===== src/rtl/fir_tap_sequencer_if.sv =====
// Bus bundle between the FIR tap sequencer, its sample source, the
// coefficient ROM and the SB_MAC16 accumulator.
//
// Handshake: a sample transfers on a rising CLK edge where sample_valid and
// sample_ready are both high. sample_valid may rise at any time; once high,
// the source holds sample_in stable until that transfer edge. sample_ready
// does not depend on sample_valid. y_valid is a one-cycle pulse and has no
// back-pressure.
interface fir_tap_sequencer_if #(
    parameter int ADDR_W = 4
);
    logic [15:0]       sample_in;
    logic              sample_valid;
    logic              sample_ready;
    logic [ADDR_W-1:0] coef_addr;
    logic [15:0]       coef_data;
    logic [15:0]       mac_a;
    logic [15:0]       mac_b;
    logic              mac_ce;
    logic              mac_rst;
    logic [31:0]       mac_o;
    logic [15:0]       y_out;
    logic              y_valid;

    // Environment side: sample source, coefficient ROM, MAC, result sink
    modport master (
        output sample_in, sample_valid, coef_data, mac_o,
        input  sample_ready, coef_addr, mac_a, mac_b, mac_ce, mac_rst, y_out, y_valid
    );

    // Sequencer side
    modport slave (
        input  sample_in, sample_valid, coef_data, mac_o,
        output sample_ready, coef_addr, mac_a, mac_b, mac_ce, mac_rst, y_out, y_valid
    );
endinterface


===== src/rtl/fir_tap_sequencer.sv =====
// FIR tap sequencer: stores samples in a circular delay line, streams
// sample/coefficient pairs into an external SB_MAC16, then floors and
// saturates the accumulated sum to a 16-bit output.
module fir_tap_sequencer #(
    parameter int NUM_TAPS  = 16,
    parameter int ADDR_W    = 4,
    parameter int OUT_SHIFT = 15
) (
    input  logic                 CLK,
    input  logic                 RST,
    fir_tap_sequencer_if.slave   bus,
    output logic [1:0]           state_dbg
);

    typedef enum logic [1:0] {
        IDLE  = 2'd0,
        CLEAR = 2'd1,
        RUN   = 2'd2,
        DONE  = 2'd3
    } state_t;

    state_t              state;
    state_t              state_nxt;
    logic [ADDR_W-1:0]   wr_ptr;
    logic [ADDR_W-1:0]   newest_ptr;
    logic [ADDR_W-1:0]   tap_cnt;
    logic [ADDR_W-1:0]   rd_addr;
    logic [ADDR_W:0]     fill_cnt;
    logic [15:0]         ram [NUM_TAPS];
    logic [15:0]         ram_q;
    logic                accept;
    logic                last_tap;
    logic                tap_live;
    logic signed [31:0]  acc_shift;
    logic [15:0]         y_sat;

    assign accept    = bus.sample_valid && bus.sample_ready;
    assign last_tap  = (tap_cnt == ADDR_W'(NUM_TAPS - 1));
    // Taps older than the number of samples seen so far read stale RAM
    assign tap_live  = ({1'b0, tap_cnt} <= fill_cnt);
    // Tap index issued this cycle equals the coefficient address
    assign rd_addr   = newest_ptr - bus.coef_addr;
    assign state_dbg = state;

    // Floor shift of the accumulator, then clamp to the 16-bit signed range
    assign acc_shift = $signed(bus.mac_o) >>> OUT_SHIFT;
    assign y_sat     = (acc_shift > 32'sd32767)  ? 16'h7FFF :
                       (acc_shift < -32'sd32768) ? 16'h8000 :
                       acc_shift[15:0];

    // State register
    always_ff @(posedge CLK or posedge RST) begin
        if (RST) state <= IDLE;
        else     state <= state_nxt;
    end

    // Next-state logic
    always_comb begin
        state_nxt = state;
        case (state)
            IDLE:    if (accept) state_nxt = CLEAR;
            CLEAR:   state_nxt = RUN;
            RUN:     if (last_tap) state_nxt = DONE;
            DONE:    state_nxt = IDLE;
            default: state_nxt = IDLE;
        endcase
    end

    // Outputs decoded from state; read address for tap j+1 issued in RUN cycle j
    always_comb begin
        bus.sample_ready = (state == IDLE) && !RST;
        bus.mac_rst      = (state == CLEAR);
        bus.mac_ce       = (state == RUN);
        bus.coef_addr    = '0;
        bus.mac_a        = '0;
        bus.mac_b        = '0;
        if (state == RUN) begin
            bus.coef_addr = tap_cnt + ADDR_W'(1);
            bus.mac_a     = tap_live ? ram_q : 16'h0000;
            bus.mac_b     = bus.coef_data;
        end
    end

    // Delay-line RAM: write on accept, synchronous read (BRAM style, no reset)
    always_ff @(posedge CLK) begin
        if (accept) ram[wr_ptr] <= bus.sample_in;
        ram_q <= ram[rd_addr];
    end

    // Pointers and fill count; pointer advances only once the run completes
    always_ff @(posedge CLK or posedge RST) begin
        if (RST) begin
            wr_ptr     <= '0;
            newest_ptr <= '0;
            fill_cnt   <= '0;
        end else begin
            if (accept) newest_ptr <= wr_ptr;
            if (state == DONE) begin
                wr_ptr <= wr_ptr + ADDR_W'(1);
                if (fill_cnt != (ADDR_W+1)'(NUM_TAPS))
                    fill_cnt <= fill_cnt + (ADDR_W+1)'(1);
            end
        end
    end

    // Tap counter: cleared in CLEAR, walks 0..NUM_TAPS-1 through RUN
    always_ff @(posedge CLK or posedge RST) begin
        if (RST)                 tap_cnt <= '0;
        else if (state == CLEAR) tap_cnt <= '0;
        else if (state == RUN)   tap_cnt <= tap_cnt + ADDR_W'(1);
    end

    // Result capture in DONE; y_valid pulses in the following IDLE cycle
    always_ff @(posedge CLK or posedge RST) begin
        if (RST) begin
            bus.y_out   <= '0;
            bus.y_valid <= 1'b0;
        end else begin
            bus.y_valid <= (state == DONE);
            if (state == DONE) bus.y_out <= y_sat;
        end
    end

endmodule


===== src/flat_wrapper.sv =====
// flat-port wrapper written by rule: the top's interface ports become plain ports
module fir_tap_sequencer_flat 
#(
    parameter int NUM_TAPS  = 16,
    parameter int ADDR_W    = 4,
    parameter int OUT_SHIFT = 15
)
  (CLK, RST, state_dbg, bus_sample_in, bus_sample_valid, bus_coef_data, bus_mac_o, bus_sample_ready, bus_coef_addr, bus_mac_a, bus_mac_b, bus_mac_ce, bus_mac_rst, bus_y_out, bus_y_valid);
  fir_tap_sequencer_if #(.ADDR_W(ADDR_W)) bus_i ();
  input  logic CLK;
  input  logic RST;
  output logic [1:0] state_dbg;
  input wire logic [$bits(bus_i.sample_in)-1:0] bus_sample_in;
  input wire logic [$bits(bus_i.sample_valid)-1:0] bus_sample_valid;
  input wire logic [$bits(bus_i.coef_data)-1:0] bus_coef_data;
  input wire logic [$bits(bus_i.mac_o)-1:0] bus_mac_o;
  output wire logic [$bits(bus_i.sample_ready)-1:0] bus_sample_ready;
  output wire logic [$bits(bus_i.coef_addr)-1:0] bus_coef_addr;
  output wire logic [$bits(bus_i.mac_a)-1:0] bus_mac_a;
  output wire logic [$bits(bus_i.mac_b)-1:0] bus_mac_b;
  output wire logic [$bits(bus_i.mac_ce)-1:0] bus_mac_ce;
  output wire logic [$bits(bus_i.mac_rst)-1:0] bus_mac_rst;
  output wire logic [$bits(bus_i.y_out)-1:0] bus_y_out;
  output wire logic [$bits(bus_i.y_valid)-1:0] bus_y_valid;
  assign bus_i.sample_in = bus_sample_in;
  assign bus_i.sample_valid = bus_sample_valid;
  assign bus_i.coef_data = bus_coef_data;
  assign bus_i.mac_o = bus_mac_o;
  assign bus_sample_ready = bus_i.sample_ready;
  assign bus_coef_addr = bus_i.coef_addr;
  assign bus_mac_a = bus_i.mac_a;
  assign bus_mac_b = bus_i.mac_b;
  assign bus_mac_ce = bus_i.mac_ce;
  assign bus_mac_rst = bus_i.mac_rst;
  assign bus_y_out = bus_i.y_out;
  assign bus_y_valid = bus_i.y_valid;
  fir_tap_sequencer #(.NUM_TAPS(NUM_TAPS), .ADDR_W(ADDR_W), .OUT_SHIFT(OUT_SHIFT)) u_core (.CLK(CLK), .RST(RST), .bus(bus_i), .state_dbg(state_dbg));
endmodule

===== config.mk =====
export PLATFORM = asap7
export DESIGN_NAME = fir_tap_sequencer_flat
export DESIGN_NICKNAME = d
export VERILOG_FILES = /design/src/rtl/fir_tap_sequencer_if.sv /design/src/rtl/fir_tap_sequencer.sv /design/src/flat_wrapper.sv
export SDC_FILE = /design/constraint.sdc
export NUM_CORES = 1
export LEC_CHECK = 0
export BUFFER_PORTS_ARGS = -buffer_cell BUFx2_ASAP7_75t_R
export CORE_UTILIZATION = 35
export CORNER = BC
export DETAILED_ROUTE_END_ITERATION = 12
export PLACE_DENSITY = 0.52
export SYNTH_ARGS = -nofsm -noshare
export SYNTH_HDL_FRONTEND = slang
export SYNTH_SLANG_ARGS = --single-unit
export TNS_END_PERCENT = 30

===== constraint.sdc =====
# times in ps, capacitances in fF
create_clock -name CLK -period 1158 [get_ports CLK]
set_input_delay 115.8 -clock CLK [delete_from_list [all_inputs] [get_ports CLK]]
set_output_delay 115.8 -clock CLK [all_outputs]
set_load 5 [all_outputs]

== Word-level counts from Yosys, hierarchy flattened ==
Memory sizes are Yosys's and may differ from the RTL's. A register that Yosys moved wholly into a read port is not among the register bits.
Index checks and enable logic that the tools add are counted.
Operators by class
  reductions and logical operators: 7
  order comparisons: 3
  equality and inequality tests: 7
  mux-type cells: 13
  add/sub/neg operators: 4
Operator list (count)
  16-bit two-way mux: 5
  17-bit by 16-bit > comparator with 1-bit output (second input constant): 1
  17-bit by 16-bit < comparator with 1-bit output (second input constant): 1
  4-bit two-way mux: 3
  4-bit by 1-bit adder with 4-bit output (second input constant): 2
  2-bit one-hot mux with 4 select lines: 1
  5-bit by 1-bit adder with 5-bit output (second input constant): 1
  4-bit by 5-bit <= comparator with 1-bit output: 1
  5-bit != test (second input constant): 1
  2-bit == test (second input constant): 2
  4-bit == test (second input constant): 1
  2-bit two-way mux: 2
  2-bit by 1-bit != test with 1-bit output (second input constant): 2
  2-bit AND reduction: 2
  4-bit subtractor: 1
  2-bit by 1-bit == test with 1-bit output (second input constant): 1
  1-bit logical AND: 2
  2-bit zero test: 1
  1-bit two-way mux: 2
  2-bit nonzero test: 1
  1-bit zero test: 1
Storage, ports and cells
  memories kept: 1
  flip-flop bits (word level): 36
  output and inout port bits: 58
  word-level logic and storage cells: 42
  bits in writable memories: 256
Memories
  u_core.ram: depth 16, width 16, read ports 1, clocked after Yosys merged registers in 1, wr ports 1, RTL line fir_tap_sequencer.sv:29  | logic [15:0] ram [NUM_TAPS];

== Logic depth before layout (Yosys ltp) ==
Gate-level depths: netlist of run 1.
  depth in word-level cells: 5
  gate-level depth with buffers: 16
  gate-level depth less buffers: 12

== Worst setup path after synthesis of run 1 ==
OpenSTA, ideal clock, no wires.
  path type: flip-flop to flip-flop
  from: register u_core.tap_cnt[0]
  to: register u_core.ram_q[0], read port of u_core.ram
  stages on the path, launching flop included: 16
  data arrival time: 386.7 ps
  path slack: 757.3 ps
  library setup time: 14.0 ps
  path through: DFFASRHQNx1 > BUFx4f > BUFx2 > BUFx2 > XNOR2x2 > OR3x1 > BUFx2 > FAx1 > BUFx2 > OR2x2 > AO31x2 > BUFx2 > OA22x2 > OA211x2 > AO32x1 > OAI21x1
Between the ends
  cells in the longest elaborated chain, start to end: 3
RTL lines
  from (decl): RTL line fir_tap_sequencer.sv:26  | logic [ADDR_W-1:0] tap_cnt;
  from (signal assigned): RTL line fir_tap_sequencer.sv:110  | else if (state == RUN) tap_cnt <= tap_cnt + ADDR_W'(1);
  4-bit by 1-bit adder with 4-bit output: RTL line fir_tap_sequencer.sv:78  | bus.coef_addr = tap_cnt + ADDR_W'(1);
  4-bit two-way mux: RTL line fir_tap_sequencer.sv:77  | if (state == RUN) begin
  4-bit subtractor: RTL line fir_tap_sequencer.sv:42  | assign rd_addr = newest_ptr - bus.coef_addr;
  to (decl): RTL line fir_tap_sequencer.sv:30  | logic [15:0] ram_q;
Every way passes these cells.
A chain may end at the register's enable or synchronous reset.

== Worst setup path in the final report of run 1 ==
  from: register u_core.state[0] (netlist: u_core.state_dbg[0])
  to: register u_core.ram_q[15], read port of u_core.ram
Between the ends
  cells in the longest elaborated chain, start to end: 3
RTL lines
  from (decl): RTL line fir_tap_sequencer.sv:22  | state_t state;
  from (signal assigned): RTL line fir_tap_sequencer.sv:54  | else state <= state_nxt;
  2-bit == test: RTL line fir_tap_sequencer.sv:77
  4-bit two-way mux: RTL line fir_tap_sequencer.sv:77
  4-bit subtractor: RTL line fir_tap_sequencer.sv:42
Every way passes these cells.

==> impl_metrics.py, run 1 <==
metrics = {
    "placed_design": {
        "place_ws_ps": 311,
        "place_hpwl_mm": 3.66,
        "dpl_cell_area_um2": 253,
        "place_congestion": 0.549,
        "io_buffers": 109,
    },
    "layout": {
        "layout_commonest_cell": "DFFHQNx1",
        "n_antenna_cell": 0,
        "post-route-util_pct": 37.0,
        "fill_cells": 3273,
        "synthToLayoutAreaGrowth_pct": 4.29,
        "layout-drive-gt1-share_pct": 33.8,
        "stdcell_area_um2": 261,
        "layout.nets": 1878,
        "most-common-layout-cells": "272 x DFFHQNx1, 268 x AO21x1, 225 x NOR2x1",
    },
    "synthesis": {
        "yosysSeqAreaShare_pct": 37.2,
        "synth_area_um2": 250,
        "synth-xor-area-share_pct": 0.641,
        "yosys.area_share.simple_pct": 21.9,
        "ys_async_sr_fraction_pct": 11.7,
        "syn-instance-count": 1828,
        "synth_compound_area_share_pct": 32.2,
        "yosys_warnings": 1,
        "syn_avg_cell_area_um2": 0.137,
        "synth_flop_cell": "DFFHQNx1",
        "synth_comb_area_leader": "compound AO/OA/AOI/OAI gates",
        "synth_seq_cells": 308,
        "ys_types": 43,
        "synthAdderAreaFrac_pct": 1.00,
    },
    "setup_path": {
        "r2r_start": "u_core.state_dbg[0]",
        "endpoint_kind": "flip-flop",
        "path_buf_inv": 3,
        "startpoint": "u_core.state_dbg[0]",
        "worstPathRequired_ps": 1213,
        "path_max_fanout": 85,
        "r2r_slack_ps": 282,
        "r2r_end": "u_core.ram_q[15]",
        "critPathLaunchType": "flip-flop",
        "cp_slowest_cell": "DFFASRHQNx1",
        "r2r_cells": 12,
        "worstSetupPathType": "flip-flop to flip-flop",
        "arrival_ps": 930,
        "critPathTopFamily": "buffers and inverters",
        "crit_path_cell_trace": "INVx3 > OR3x4 > INVx2 > NAND2x1 > FAx1 > BUFx3 > OR2x2 > AO31x2 > OA22x2 > OA221x2 > AO33x2 > AOI211x1",
        "cp_slowest_stage_delay_ps": 134,
    },
    "hold_path": {
        "hp-start": "u_core.fill_cnt[0]",
        "hold-path-cell-count": 1,
        "min_to": "u_core.fill_cnt[0]",
        "min_path_type": "flip-flop to flip-flop",
    },
    "timing": {
        "fin_ws_ps": 282,
        "worst_pin_slew_ps": 265,
        "clock_skew_ps": 6.68,
        "finalSetupViolCount": 0,
        "tns_ps": 0,
        "hold_viol_final": 0,
        "drv_slew": 0,
        "maxSlewHeadroom_pct": 17.3,
        "rsz0062_at_grt": "no",
        "timing.final.crit_period_ps": 876,
        "fin_crit_sh_pct": 75.6,
        "whs_ps": 41.0,
        "fmax_ghz": 1.14,
    },
    "clock_tree": {
        "cts_max_level": 1,
        "cts_buffers": 19,
        "max-clock-path-buffers": 3,
        "cts.sinks": 308,
        "cts-hold-fix-buffers": 0,
        "clk_latency_ps": 70,
        "cts_tree": "built",
        "postCtsSetupBuffers": 0,
        "cts_resized": 0,
        "root_buffer": "BUFx8",
        "cts.clk_slew.worst_paths_ps": 15,
    },
    "routing": {
        "drt-total-wl_mm": 7.01,
        "vias": 18491,
        "drc_errors": 0,
        "drt-pass1-iter-count": 4,
        "drt_iter0_drc": 502,
        "ant_nets": 0,
        "wl_per_cell_um": 3.39,
        "avgViaCountPerCell": 8.95,
    },
    "die": {
        "die_area_um2": 826,
        "rows": 98,
        "initial_utilization_pct": 35.4,
        "die_w_um": 28.7,
        "io_pins": 125,
        "core_area_um2": 706,
        "dieHeight_um": 28.7,
    },
    "power_and_ir_drop": {
        "powerDensity_nw_per_um2": 10900,
        "p_leak_nw": 151,
        "ir_drop_mv": 6.20,
    },
    "global_route": {
        "grt.total_usage_pct": 9.78,
        "grt_pass1_vias": 16225,
        "grt_pass1_wl_mm": 10.1,
        "grt_max_degree": 101,
        "gr-total-overflow": 0,
    },
    "flow_run": {
        "cap_violations": 0,
    },
    "outcome": {
        "status": "completed",
    },
}
[cell type report]
cell class | instances | area, µm² | share of cell area, %
tie cells | 36 | 1.57 | 0.604
flip-flops and latches | 308 | 93.0 | 35.6
clock buffers | 29 | 7.29 | 2.79
well taps | 246 | 7.17 | 2.75
inverters | 45 | 2.04 | 0.783
clock inverters | 4 | 0.510 | 0.196
multi-input cells | 1272 | 140 | 53.5
repair buffers | 127 | 9.70 | 3.72
[where the power goes]
part           switching, mW  total [mW]  internal (mW)  leakage, nW
sequential             0.125       0.758          0.634         40.3
clock                  0.155       0.332          0.177         7.55
combinational          0.848        1.76          0.914          104
[routing by layer]
layer,share of wire [%],global-route usage [%],up-vias,routed length [µm]
M1,-,-,6596,-
M5,1.2,0.804,0,81
M6,0,0,0,0
M2,43,24.7,10691,2990
M4,9.9,2.72,75,695
M3,46,19.3,1129,3240
M7,0,0,-,0
[cell usage after synthesis (2+ instances only)]
cell type    instances  share of area [%]
OAI21x1             11               0.51
NAND2x1             73                2.6
OA221x2              2               0.19
OA222x2             34                2.4
XNOR2x2              8               0.51
INVx1               42               0.73
OR5x1               41                1.9
OR2x2                7               0.24
AO21x1             268                9.4
AO33x2               9               0.52
XOR2x2               2               0.13
BUFx2              165                4.8
OR3x1               34                1.2
AO31x2               2               0.19
OA33x2               9               0.52
DFFHQNx1           272                 32
AND3x1              27               0.94
AO32x1               8               0.37
OA22x2              43                2.5
AO211x2             44                4.1
DFFASRHQNx1         36                5.5
BUFx4f               3               0.14
BUFx3               29                1.0
OA211x2             23                1.1
OA31x2              37                3.2
INVx2                2              0.047
AND2x2              94                3.3
OA21x2             117                4.8
AND4x1              91                3.7
FAx1                 2               0.16
AO221x1             28                1.6
BUFx6f               5               0.29
NOR2x1             225                7.9
AOI211x1             9               0.63
MAJx2               16               0.84
OR4x1                3               0.12
[logic make-up after synthesis]
kind of cell,after synthesis
AOI/OAI and AO/OA,647
xor gates and xnor gates,10
adders and majority gates,18
buffers and inverters,247
DFF,308
other,1
and+or+nand+nor,597
[worst reg2reg max path: stages (launching register included)]
cell and delay (ps):
DFFASRHQNx1 134, INVx3 83, OR3x4 103, INVx2 116
NAND2x1 27, FAx1 80, BUFx3 65, OR2x2 42
AO31x2 85, OA22x2 61, OA221x2 19, AO33x2 34
AOI211x1 12
[worst max-delay path by stage]
stage	to	cells past startpoint
floorplan	u_core.ram_q[0]	15
global placement	u_core.ram_q[15]	12
detailed placement	u_core.ram_q[15]	12
CTS	u_core.ram_q[15]	12
global route	u_core.ram_q[12]	11
finish	u_core.ram_q[15]	12
[sequential cells by signal (all words and copies together) (netlist names)]
signal,flops
u_core.bus.y_valid,1
u_core.fill_cnt,5
u_core.ram,256
u_core.wr_ptr,4
u_core.bus.y_out,16
u_core.newest_ptr,4
u_core.ram_q,16
u_core.state_dbg,2
u_core.tap_cnt,4
[through the flow]
step                      std cells  power (mW)
after CTS                      2067        2.84
after detailed placement       2034        2.52
after global placement         2034        2.51
after global routing           2067        2.93
final                          2067        2.85
after floorplan                1863        2.27
Note: power is estimated with default switching activity, not from simulation.
==> inputs of run 2 (changes only) <==
ABC_AREA = 1   (was unset)
PLACE_DENSITY = 0.54   (was 0.52)
clock period = 800 ps   (was 1158 ps; I/O delays follow)
==> run 2 against run 1 <==
Non-clock buffer count rose by 10. First-iteration DRC count shrank 52%. Register-to-register slack worse by 4 ps. Core utilization increased by 0.71 points. Global-route usage shrank 1.2 points. Largest cell class unchanged. Highest routed layer unchanged.
==> impl_metrics.py, run 2 <==
metrics = {
    "outcome": {
        "status": "completed",
    },
    "layout": {
        "synthToLayoutAreaGrowth_pct": 5.98,
        "layout.cells.non_filler": 1971,
        "post-route-util_pct": 37.7,
        "most-common-layout-cells": "321 x AOI21x1, 277 x NAND2x1, 272 x DFFHQNx1",
        "layout_commonest_cell": "AOI21x1",
        "layout.nets": 1792,
        "stdcell_area_um2": 245,
        "layout-drive-gt1-share_pct": 26.2,
        "largest_reg_flops": 256,
        "top_register": "u_core.ram",
        "multiInputGateArea_um2": 123,
        "ff_latch_area_um2": 93.0,
        "fill_cells": 3238,
        "top_regs": "u_core.ram (256), u_core.bus.y_out (16), u_core.ram_q (16)",
        "n_antenna_cell": 0,
    },
    "clock_tree": {
        "max-clock-path-buffers": 3,
        "root_buffer": "BUFx8",
        "clk_latency_ps": 69,
        "cts_buffers": 18,
        "postCtsSetupBuffers": 0,
        "cts_resized": 0,
        "cts.sinks": 308,
        "cts_max_level": 1,
        "cts-hold-fix-buffers": 0,
        "cts.clk_slew.worst_paths_ps": 14,
        "cts_tree": "built",
    },
    "synthesis": {
        "yosys.area.top_type_share_pct": 34.3,
        "syn-instance-count": 1687,
        "synth_flop_cell": "DFFHQNx1",
        "syn_avg_cell_area_um2": 0.137,
        "netlist.top_cell.by_area": "DFFHQNx1",
        "ys_types": 36,
        "synth.top_cells.by_area": "DFFHQNx1 34%, AOI21x1 16%, OA21x2 11%",
        "yosys_warnings": 1,
        "yosysMostFrequentCell": "AOI21x1",
        "synth_area_um2": 231,
        "synth_seq_cells": 308,
        "synth_common_cells": "321 x AOI21x1, 277 x NAND2x1, 272 x DFFHQNx1, 241 x OA21x2, 162 x OAI21x1",
        "yosysSeqAreaShare_pct": 40.2,
        "ys_async_sr_fraction_pct": 11.7,
    },
    "die": {
        "io_pins": 125,
        "rows": 94,
        "core_area_um2": 651,
        "die_w_um": 27.7,
        "initial_utilization_pct": 35.5,
        "dieHeight_um": 27.7,
        "die_area_um2": 768,
    },
    "setup_path": {
        "worstSetupPathType": "flip-flop to flip-flop",
        "crit_path_cell_trace": "INVx2 > NOR2x2 > NAND3x2 > BUFx6f > FAx1 > INVx1 > FAx1 > BUFx3 > INVx2 > AOI21x1 > OAI21x1 > NAND2x1",
        "critPathTopFamily": "buffers and inverters",
        "critPathLaunchType": "flip-flop",
        "path_max_fanout": 84,
        "cp_slowest_cell": "INVx2",
        "cp_slowest_stage_delay_ps": 99,
        "path_buf_inv": 5,
        "arrival_ps": 576,
        "endpoint_kind": "flip-flop",
        "worstPathRequired_ps": 854,
    },
    "timing": {
        "timing.final.crit_period_ps": 522,
        "drv_slew": 0,
        "finalSetupViolCount": 0,
        "tns_ps": 0,
        "clock_skew_ps": 8.01,
        "worst_pin_slew_ps": 253,
        "fin_crit_sh_pct": 65.2,
        "fmax_ghz": 1.92,
        "hold_viol_final": 0,
        "rsz0062_at_grt": "no",
        "maxSlewHeadroom_pct": 20.8,
    },
    "placed_design": {
        "place_hpwl_mm": 3.05,
        "dpl.cell_count": 1939,
        "dpl_cell_area_um2": 238,
        "place_congestion": 0.533,
        "io_buffers": 109,
    },
    "routing": {
        "wl_per_cell_um": 2.77,
        "drt-total-wl_mm": 5.46,
        "drt_iter0_drc": 239,
        "avgViaCountPerCell": 7.79,
        "drt-pass1-iter-count": 3,
        "vias": 15349,
        "drc_errors": 0,
        "ant_nets": 0,
    },
    "global_route": {
        "gr-total-overflow": 0,
        "grt_max_degree": 87,
        "grt_pass1_wl_mm": 8.17,
        "grt_pass1_vias": 13869,
        "grt.total_usage_pct": 8.53,
    },
    "power_and_ir_drop": {
        "ir_drop_mv": 8.83,
        "powerDensity_nw_per_um2": 16400,
        "p_leak_nw": 143,
    },
    "flow_run": {
        "cap_violations": 0,
    },
    "hold_path": {
        "min_path_type": "input pin to flip-flop",
    },
}
-- run 2: cells by family after synthesis --
logic type	Yosys count	share of synthesized area, %
AO/OA/AOI/OAI	787	37.7
XOR/XNOR	11	0.769
adder cells (fa/ha/maj)	2	0.176
buffers and inverters	202	6.63
flip-flops	308	40.2
other	1	0.0189
AND/OR/NAND/NOR	376	14.5
-- run 2: area by class of cell --
| class | count | area share [%] |
|---|---|---|
| clock buffer | 29 | 2.99 |
| clock inverter | 3 | 0.107 |
| inverter | 46 | 0.880 |
| multi-input combinational | 1176 | 50.3 |
| sequential | 308 | 37.9 |
| tap | 236 | 2.81 |
| tie | 36 | 0.642 |
| timing repair buffer | 137 | 4.38 |
-- run 2: metrics by stage --
| step | power [mW] | hold WS [ps] | worst slack [ps] |
|---|---|---|---|
| floorplan | 3.14 | 45.2 | 457 |
| global placement | 3.54 | 45.9 | 273 |
| detailed placement | 3.56 | 45.9 | 273 |
| CTS | 4.01 | 20.6 | 269 |
| global route | 4.17 | 21.3 | 244 |
| finish | 4.02 | 24.8 | 278 |
-- run 2: worst paths after layout --
check	start	end	slack, ps	cells past startpoint
worst max-delay path	u_core.state_dbg[0]	u_core.ram_q[14]	278	12
worst min-delay path	bus_mac_o[31]	u_core.bus.y_out[15]	25	2
worst max register to register	u_core.state_dbg[0]	u_core.ram_q[14]	278	12
worst min register to register	u_core.ram[7][10]	u_core.ram[7][10]	46	2
max in group asynchronous	RST	u_core.newest_ptr[2]	737	2
min in group asynchronous	RST	u_core.bus.y_out[9]	34	2
-- run 2: per-layer routing --
metal	vias up	wire, µm	GRT usage (%)
M2	8883	2260	20.3
M3	626	2630	17.3
M1	5734	-	-
M6	0	0	0
M7	-	0	0
M4	106	387	2.17
M5	0	188	1.84
-- run 2: report_power, final --
part	internal (mW)	switching [mW]
logic	1.06	1.48
clock network	0.255	0.215
registers	0.881	0.136
total	2.19	1.83
==> inputs of run 3 (changes only) <==
PLACE_DENSITY = 0.52   (was 0.54)
clock period = 544 ps   (was 800 ps; I/O delays follow)
==> run 3 against run 2 <==
First-iteration DRC count down 21%. Count of clock-buffer cells in the layout down 2. Hold slack worse by 18 ps. Critical path type unchanged. Cell count up 0.41%. Total power up 43%. Maximum frequency up 24%. Critical endpoint is now u_core.ram_q[1].
==> impl_metrics.py, run 3 (synthesized netlist as in run 2, its figures left out) <==
metrics = {
    "clock_tree": {
        "cts.sinks": 308,
        "cts_tree": "built",
        "max-clock-path-buffers": 3,
        "cts_buffers": 18,
        "cts_max_level": 1,
        "root_buffer": "BUFx8",
        "cts.clk_slew.worst_paths_ps": 15,
        "clk_latency_ps": 69,
    },
    "placed_design": {
        "place_congestion": 0.537,
        "io_buffers": 109,
        "dpl_cell_area_um2": 238,
        "place_hpwl_mm": 3.21,
        "place_ws_ps": 126,
        "dpl.cell_count": 1947,
    },
    "outcome": {
        "status": "completed",
    },
    "timing": {
        "maxSlewHeadroom_pct": 20.1,
        "tns_ps": 0,
        "fin_crit_sh_pct": 77.6,
        "worst_pin_slew_ps": 256,
        "rsz0062_at_grt": "no",
        "fmax_ghz": 2.37,
        "drv_slew": 0,
        "whs_ps": 6.96,
        "finalSetupViolCount": 0,
        "fin_ws_ps": 122,
        "hold_viol_final": 0,
        "timing.final.crit_period_ps": 422,
        "clock_skew_ps": 7.05,
    },
    "setup_path": {
        "cp_slowest_cell": "DFFASRHQNx1",
        "critPathLaunchType": "flip-flop",
        "crit_path_cell_trace": "INVx2 > NOR2x2 > AND3x1 > INVx1 > FAx1 > INVx1 > FAx1 > INVx2 > BUFx3 > AOI21x1 > OAI21x1 > NAND2x1",
        "endpoint_kind": "flip-flop",
        "worstPathRequired_ps": 598,
        "critPathTopFamily": "buffers and inverters",
        "arrival_ps": 476,
        "path_max_fanout": 21,
        "worstSetupPathType": "flip-flop to flip-flop",
        "path_buf_inv": 5,
        "cp_slowest_stage_delay_ps": 88,
    },
    "die": {
        "core_area_um2": 651,
        "dieHeight_um": 27.7,
        "initial_utilization_pct": 35.5,
        "io_pins": 125,
        "die_w_um": 27.7,
        "rows": 94,
        "die_area_um2": 768,
    },
    "global_route": {
        "grt_pass1_wl_mm": 8.12,
        "grt_max_degree": 92,
        "grt.total_usage_pct": 8.39,
        "grt_pass1_vias": 13940,
        "gr-total-overflow": 0,
    },
    "hold_path": {
        "min_path_type": "input pin to flip-flop",
    },
    "routing": {
        "drt-total-wl_mm": 5.36,
        "avgViaCountPerCell": 7.71,
        "ant_nets": 0,
        "wl_per_cell_um": 2.71,
        "drt_iter0_drc": 189,
        "drc_errors": 0,
        "drt-pass1-iter-count": 3,
        "vias": 15250,
    },
    "layout": {
        "layout.cells.non_filler": 1979,
        "layout.nets": 1802,
        "layout-drive-gt1-share_pct": 26.4,
        "layout_commonest_cell": "AOI21x1",
        "largest_reg_flops": 256,
        "top_regs": "u_core.ram (256), u_core.bus.y_out (16), u_core.ram_q (16)",
        "top_register": "u_core.ram",
        "synthToLayoutAreaGrowth_pct": 6.18,
        "most-common-layout-cells": "321 x AOI21x1, 277 x NAND2x1, 272 x DFFHQNx1",
        "stdcell_area_um2": 246,
        "n_antenna_cell": 0,
    },
    "power_and_ir_drop": {
        "p_leak_nw": 143,
        "ir_drop_mv": 6.39,
        "powerDensity_nw_per_um2": 23400,
    },
    "flow_run": {
        "cap_violations": 0,
    },
}
[run 3: cell count changes in the layout (fill, tap and decap cells not counted), moves of 2 or more]
cell | before | now
BUFx3 | 22 | 28
BUFx2 | 110 | 113
BUFx4f | 6 | 4
BUFx6f | 6 | 8
INVx1 | 40 | 42
[run 3: what timing repair did]
item,CTS,global route
setup buffers,0,0
gates resized for setup,0,0
hold buffers,2,0
endpoints found under the setup margin,0,0
hold endpoints to repair,2,0
[run 3: report_power, final]
group | internal (mW) | switching, mW | total, mW
sequential | 1.30 | 0.201 | 1.50
combinational | 1.41 | 2.18 | 3.59
clock | 0.354 | 0.307 | 0.661
[run 3: final timing paths]
check | start | to | slack [ps] | depth (start not counted)
min in group asynchronous | RST | u_core.state_dbg[1] | 12 | 3
min | bus_mac_o[21] | u_core.bus.y_out[6] | 7 | 3
min reg2reg | u_core.ram[14][0] | u_core.ram[14][0] | 46 | 2
max reg2reg | u_core.state_dbg[0] | u_core.ram_q[1] | 122 | 12
max in group asynchronous | RST | u_core.fill_cnt[4] | 509 | 3
max | u_core.state_dbg[0] | u_core.ram_q[1] | 122 | 12
[run 3: area by class of cell]
cell class,instances,area [µm²]
multi-input combinational,1176,123
tie,36,1.57
timing repair buffer,147,11.7
clock buffer,27,6.94
inverter,46,2.16
tap,236,6.88
fill,3211,405
clock inverter,3,0.160
sequential,308,93.0
[run 3: layer usage]
metal	track usage (%)	routed length (µm)	vias up
M7	0	0	-
M6	0	0	0
M5	1.66	155	0
M4	2.01	348	94
M3	16.4	2500	551
M2	20.8	2360	8853
M1	-	-	5752
[run 3: metrics by stage]
stage,utilization [%],power (mW)
floorplan,-,4.61
global placement,36.6,5.10
detailed placement,36.6,5.11
CTS,37.7,5.76
global route,37.7,5.98
finish,37.7,5.75
[run 3: worst reg2reg max path, delay by kind of cell, from the launching register on]
kind                     cells  stage delay [ps]
adder cells (fa/ha/maj)      2               71
flip-flops                   1               88
AO/OA/AOI/OAI                2               32
buffers and inverters        5              147
AND/OR/NAND/NOR              3               69
